<file path="src/rtl/seq_8b_piso_serializer.sv">
// Parallel-in/serial-out transmitter: takes an NBITS word on a val/rdy port and
// drains it LSB first, one bit per val/rdy transfer, with zero-bubble reload.
//
// state | meaning
// IDLE  | no word held; ready to accept a new word
// SHIFT | presenting shreg[0]; advances on each accepted bit

module seq_8b_piso_serializer #(
  parameter int NBITS = 8
) (
  input  logic             clk,
  input  logic             reset,
  input  logic             in_val,
  output logic             in_rdy,
  input  logic [NBITS-1:0] in_msg,
  output logic             out_val,
  input  logic             out_rdy,
  output logic             out_msg,
  output logic             out_last
);

  localparam int CW = (NBITS > 1) ? $clog2(NBITS) : 1;
  localparam logic [CW-1:0] LAST_IDX = CW'(NBITS - 1);
  localparam logic [CW-1:0] PRE_LAST_IDX = CW'(NBITS - 2);

  typedef enum logic {
    IDLE  = 1'b0,
    SHIFT = 1'b1
  } state_t;

  state_t           state;
  logic [NBITS-1:0] shreg;
  logic [CW-1:0]    count;

  // out_last is only ever set in SHIFT, so it alone marks the reload slot.
  assign in_rdy = reset && ((state == IDLE) || (out_last && out_rdy));

  always_ff @(posedge clk or negedge reset) begin
    if (!reset) begin
      state    <= IDLE;
      shreg    <= '0;
      count    <= '0;
      out_val  <= 1'b0;
      out_msg  <= 1'b0;
      out_last <= 1'b0;
    end else begin
      case (state)
        IDLE: begin
          if (in_val) begin
            state    <= SHIFT;
            shreg    <= in_msg;
            count    <= '0;
            out_val  <= 1'b1;
            out_msg  <= in_msg[0];
            out_last <= 1'b0;
          end
        end
        SHIFT: begin
          if (out_rdy) begin
            if (count == LAST_IDX) begin
              count <= '0;
              if (in_val) begin
                shreg    <= in_msg;
                out_val  <= 1'b1;
                out_msg  <= in_msg[0];
                out_last <= 1'b0;
              end else begin
                state    <= IDLE;
                shreg    <= shreg >> 1;
                out_val  <= 1'b0;
                out_msg  <= 1'b0;
                out_last <= 1'b0;
              end
            end else begin
              shreg    <= shreg >> 1;
              count    <= count + 1'b1;
              out_msg  <= shreg[1];
              out_last <= (count == PRE_LAST_IDX);
            end
          end
        end
        default: begin
          state    <= IDLE;
          out_val  <= 1'b0;
          out_msg  <= 1'b0;
          out_last <= 1'b0;
        end
      endcase
    end
  end

endmodule

</file>
<file path="config.mk">
export PLATFORM = asap7
export DESIGN_NAME = seq_8b_piso_serializer
export DESIGN_NICKNAME = d
export VERILOG_FILES = /design/src/rtl/seq_8b_piso_serializer.sv
export SDC_FILE = /design/constraint.sdc
export NUM_CORES = 1
export LEC_CHECK = 0
export BUFFER_PORTS_ARGS = -buffer_cell BUFx2_ASAP7_75t_R
export CORE_AREA = 1 1 5.4 5.6
export CORNER = TC
export CTS_BUF_LIST = BUFx4_ASAP7_75t_R
export DETAILED_ROUTE_END_ITERATION = 12
export DIE_AREA = 0 0 6.4 6.6
export PLACE_DENSITY = 0.87
export RECOVER_POWER = 25
export SLEW_MARGIN = 20
export SYNTH_ARGS = -nofsm -noshare
export SYNTH_HDL_FRONTEND = slang
export SYNTH_SLANG_ARGS = --single-unit
</file>
<file path="constraint.sdc">
# times in ps, capacitances in fF
create_clock -name clk -period 490 [get_ports clk]
set_input_delay 73.5 -clock clk [delete_from_list [all_inputs] [get_ports clk]]
set_output_delay 73.5 -clock clk [all_outputs]
set_load 0.5 [all_outputs]
</file>
---- Yosys cells after proc, flatten, opt, wreduce, memory -nomap -nowiden ----
Cells that the tools add are included.
Widths: inputs -> output; s select.
word-level totals
  memories kept ........................... 0
  logic and storage cells ................. 44
  input bits .............................. 12
  register bits after elaboration ......... 15
  bits in writable memories ............... 0
  output and inout bits ................... 4
  bits in read-only memories .............. 0
  bits in latches ......................... 0
cells by class
  add/subtract/negate cells ............... 1
  multiplexer cells ....................... 26
  equal/unequal tests ..................... 5
  shift operators ......................... 0
  multiply operators ...................... 0
  divide/modulo/power cells ............... 0
  magnitude comparators ................... 0
  reductions and logical operators ........ 5
  bitwise gates (word level) .............. 1
operators with widths
  cell                 number
  $mux 8               4
  $pmux 8 s2           1
  $mux 1               13
  $mux 3               3
  $pmux 1 s2           4
  $eq 3x3->1 const B   2
  $pmux 3 s2           1
  $ne 2x2->1 const B   2
  $add 3x1->3 const B  1
  $reduce_and 3->1     1
  $logic_and 1x1->1    2
  $ne 2x1->1 const B   1
  $reduce_and 2->1     1
  $logic_or 1x1->1     1
  $not 1->1            1

---- Logic depth before layout (Yosys ltp) ----
  word-level depth ........................ 4
  gate-level depth with buffers ........... 6
  depth with buffers taken out ............ 4

---- Least setup slack after synthesis ----
No wires, ideal clock.
  kind .................................... reg2reg
  start point ............................. register count[0]
  end point ............................... register shreg[4]
  cell stages (with the launch flop) ...... 6
  setup time .............................. 28.5 ps
  path buffers ............................ 1
  path slack .............................. 264.3 ps
  arrival time ............................ 197.1 ps
  period minus slack after synthesis ...... 225.7 ps
  required time ........................... 461.5 ps
  cells stage by stage .................... DFFASRHQNx1 -> NOR3x1 -> AO21x2 -> BUFx4f -> OA21x2 -> AOI22x1
on the way
  cells in the longest elaborated chain, start to end .. 4
ends and longest elaborated chain
  what                    line  text
  start, declared         33    logic [CW-1:0] count;
  start signal, assigned  76    count <= count + 1'b1;
  $eq 3x3->1              60    if (count == LAST_IDX) begin
  $mux 8                  60
  $mux 8                  59    if (out_rdy) begin
  $pmux 8 s2              47    case (state)
  end signal, assigned    51    shreg <= in_msg;
  end signal, assigned    63    shreg <= in_msg;
  end signal, assigned    69    shreg <= shreg >> 1;
  end, declared           32    logic [NBITS-1:0] shreg;
No other way between the ends. The select of a mux whose other input is x is not followed.
A chain may end at the register's enable or synchronous reset.

---- Final worst setup path ----
  start point ............................. register state
  end point ............................... output port in_rdy
on the way
  cells in the longest elaborated chain, start to end .. 3
ends and longest elaborated chain
  what                    line  text
  start, declared         31    state_t state;
  start signal, assigned  40    state <= IDLE;
  start signal, assigned  50    state <= SHIFT;
  start signal, assigned  68    state <= IDLE;
  $not 1->1               n/a
  $logic_or 1x1->1        36    assign in_rdy = reset && ((state == IDLE) || (out_last && out_rdy));
  $logic_and 1x1->1       36
  end, declared           14    output logic in_rdy,
No other way between the ends.

==> flow_metrics.tcl <==
set metrics [dict create \
    final_max_slew_viol_count 0 \
    finalCritPeriodShare 0.569 \
    cts_tree "done" \
    io_buffers 15 \
    final_common_cell "BUFx2" \
    final_cell_mix "BUFx2, DFFASRHQNx1, TIEHIx1" \
    vias 730 \
    setup_ws_ps 211 \
    max_freq_mhz 3590 \
    slew_headroom 0.688 \
    crit_path_start_kind "register" \
    grt_overflow_total 0 \
    r2r_end "shreg[7]$_DFFE_PN0P_" \
    core_sq_um 18.9 \
    cp_data_required_time_ps 417 \
    grt_pass1_wl_microns 279 \
    grt_max_degree 16 \
    arrival_ps 205 \
    clock_path_buffers 2 \
    hold_violations 0 \
    synthTopCellsByArea "DFFASRHQNx1, AOI22x1, OA21x2" \
    syn2layout_area_growth_pct 22.1 \
    drt_first_pass_iters 2 \
    ys_types 20 \
    utilization 0.707 \
    maxCapViolCount 0 \
    regToRegSetupSlack_ps 252 \
    worstPathCellList "AO21x1 > AND2x2 > BUFx2" \
    grt_pass1_vias 670 \
    cts.clk_slew.worst_paths_ps 17 \
    critPathKind "reg2out" \
    wl_per_cell_microns 1.25 \
    end_kind "output pin" \
    period_minus_slack_ps 279 \
    start_util 0.579 \
    min_path_type "in2async" \
    synth_cells 71 \
    ys_seq_area_frac 0.485 \
    dp_hpwl_microns 122 \
    final_layout_size_suffix_gt1_frac 0.316 \
    power_density_nw_per_um2 10600 \
    worstReg2RegStart "state$_DFF_PN0_" \
    synth-seq-cells 14 \
    worst_pin_slew_ps 99.9 \
    cp_max_fo 7 \
    ant_nets 0 \
    root_buffer "BUFx4" \
    fillCellCount 102 \
    placementRows 16 \
    cts_buffers 3 \
    die_y_microns 6.60 \
    slowest_delay_ps 87 \
    die_area_sq_um 42.2 \
    setup_violations 0 \
    outcome "finished, final reports clean" \
    synth_top_area_share 0.485 \
    cts_hold_buf 0 \
    syn_avg_cell_area_sq_um 0.154 \
    cts.sinks 14 \
    rsz0062_at_grt "no" \
    synth_top_cell_by_area "DFFASRHQNx1" \
    grt_util_all_layers 0.0511 \
    fin_nets 112 \
    wirelength_microns 162 \
    ys.warnings.count 1 \
    clk_latency_ps 48 \
    cts_setup_buffers 0 \
    cts_resized 0 \
    gp_congestion 0.476 \
    place_ws_ps 249 \
    finClkSkew_ps 1.77 \
    vdd_drop_max_mv 2.91 \
    critPathSlowestCell "DFFASRHQNx1" \
    reg2regPathDepth 4 \
    ios 16 \
    die_w_microns 6.40 \
    avgViaCountPerCell 5.62 \
    power_w 0.000142 \
    power.leakage_nw 8.32 \
    h-tree-depth 1 \
    drt_iter0_drc 3 \
    diodes 0 \
    fin_setup_tns_ps 0 \
    syn_area_sq_um 10.9 \
    drc 0 \
]
-- stage by stage --
| step | instances | hold WS (ps) | cell area, sq um |
|---|---|---|---|
| global placement | 127 | 56.0 | 13.0 |
| floorplan | 84 | 52.3 | 11.5 |
| CTS | 130 | 27.7 | 13.4 |
| finish | 130 | 26.8 | 13.4 |
| detailed placement | 127 | 56.6 | 13.0 |
| global route | 130 | 27.5 | 13.4 |
-- area by class of cell --
cell class	instances	area, sq um	share of cell area
flip-flops and latches	14	5.31	0.397
multi-input cells	44	4.75	0.356
repair buffers	15	1.09	0.0819
well taps	32	0.933	0.0699
tie cells	14	0.612	0.0459
inverters	8	0.350	0.0262
clock buffers	3	0.306	0.0229
-- Yosys cell counts (all sizes together) --
cell	instances
DFFASRHQN	14
AOI22	8
INV	8
NAND2	8
OA21	8
AO21	7
BUF	4
AND3	2
AOI21	2
OAI21	2
OR3	2
AND2	1
NOR2	1
NOR3	1
OR2	1
OR4	1
TIEHI	1
-- critical path: cells and delay by family (launching register included) --
kind / cells / cell delay, ps
AOI/OAI and AO/OA: 1 / 32
DFF: 1 / 87
and+or+nand+nor: 1 / 19
buffers and inverters: 1 / 18
-- routing by layer --
metal,up-vias,part of all wire,wire length (microns),global-route usage
M1,282,-,-,-
M2,386,0.40,65,0.119
M3,49,0.43,70,0.0895
M4,13,0.093,15,0.0196
M5,0,0.056,9,0.0251
M6,0,0,0,0
M7,-,0,0,0
-- worst max-delay path by stage --
stage / startpoint / to / slack (ps) / cells past startpoint
6_report: state$_DFF_PN0_ / in_rdy / 211 / 3
3_5_place_dp: out_rdy / count[2]$_DFFE_PN0P_ / 249 / 5
3_3_place_gp: out_rdy / count[2]$_DFFE_PN0P_ / 252 / 5
5_1_grt: state$_DFF_PN0_ / in_rdy / 205 / 3
4_1_cts: state$_DFF_PN0_ / in_rdy / 211 / 3
2_1_floorplan: count[0]$_DFFE_PN0P_ / shreg[4]$_DFFE_PN0P_ / 264 / 5
-- kinds of logic (layout without fill, tap and decap cells) --
| family | count (synthesis) | in the layout | share of synthesized area |
|---|---|---|---|
| buffers and inverters | 12 | 26 | 0.0760 |
| AND/OR/NAND/NOR | 17 | 17 | 0.152 |
| flip-flops | 14 | 14 | 0.485 |
| other | 1 | 14 | 0.00400 |
| AO/OA/AOI/OAI | 27 | 27 | 0.283 |
-- power breakdown --
part           switching (W)  total [W]  internal, W  leakage (nW)
sequential         0.0000141  0.0000677    0.0000535          2.53
combinational      0.0000256  0.0000534    0.0000278          5.44
clock             0.00000990  0.0000210    0.0000111         0.358
total              0.0000496   0.000142    0.0000924          8.32
-- registers in the layout, indices dropped and copies added, names as in the netlist --
register  flops
count         3
out_val       1
shreg         7
out_msg       1
out_last      1
state         1
Note: power is estimated with default switching activity, not from simulation.
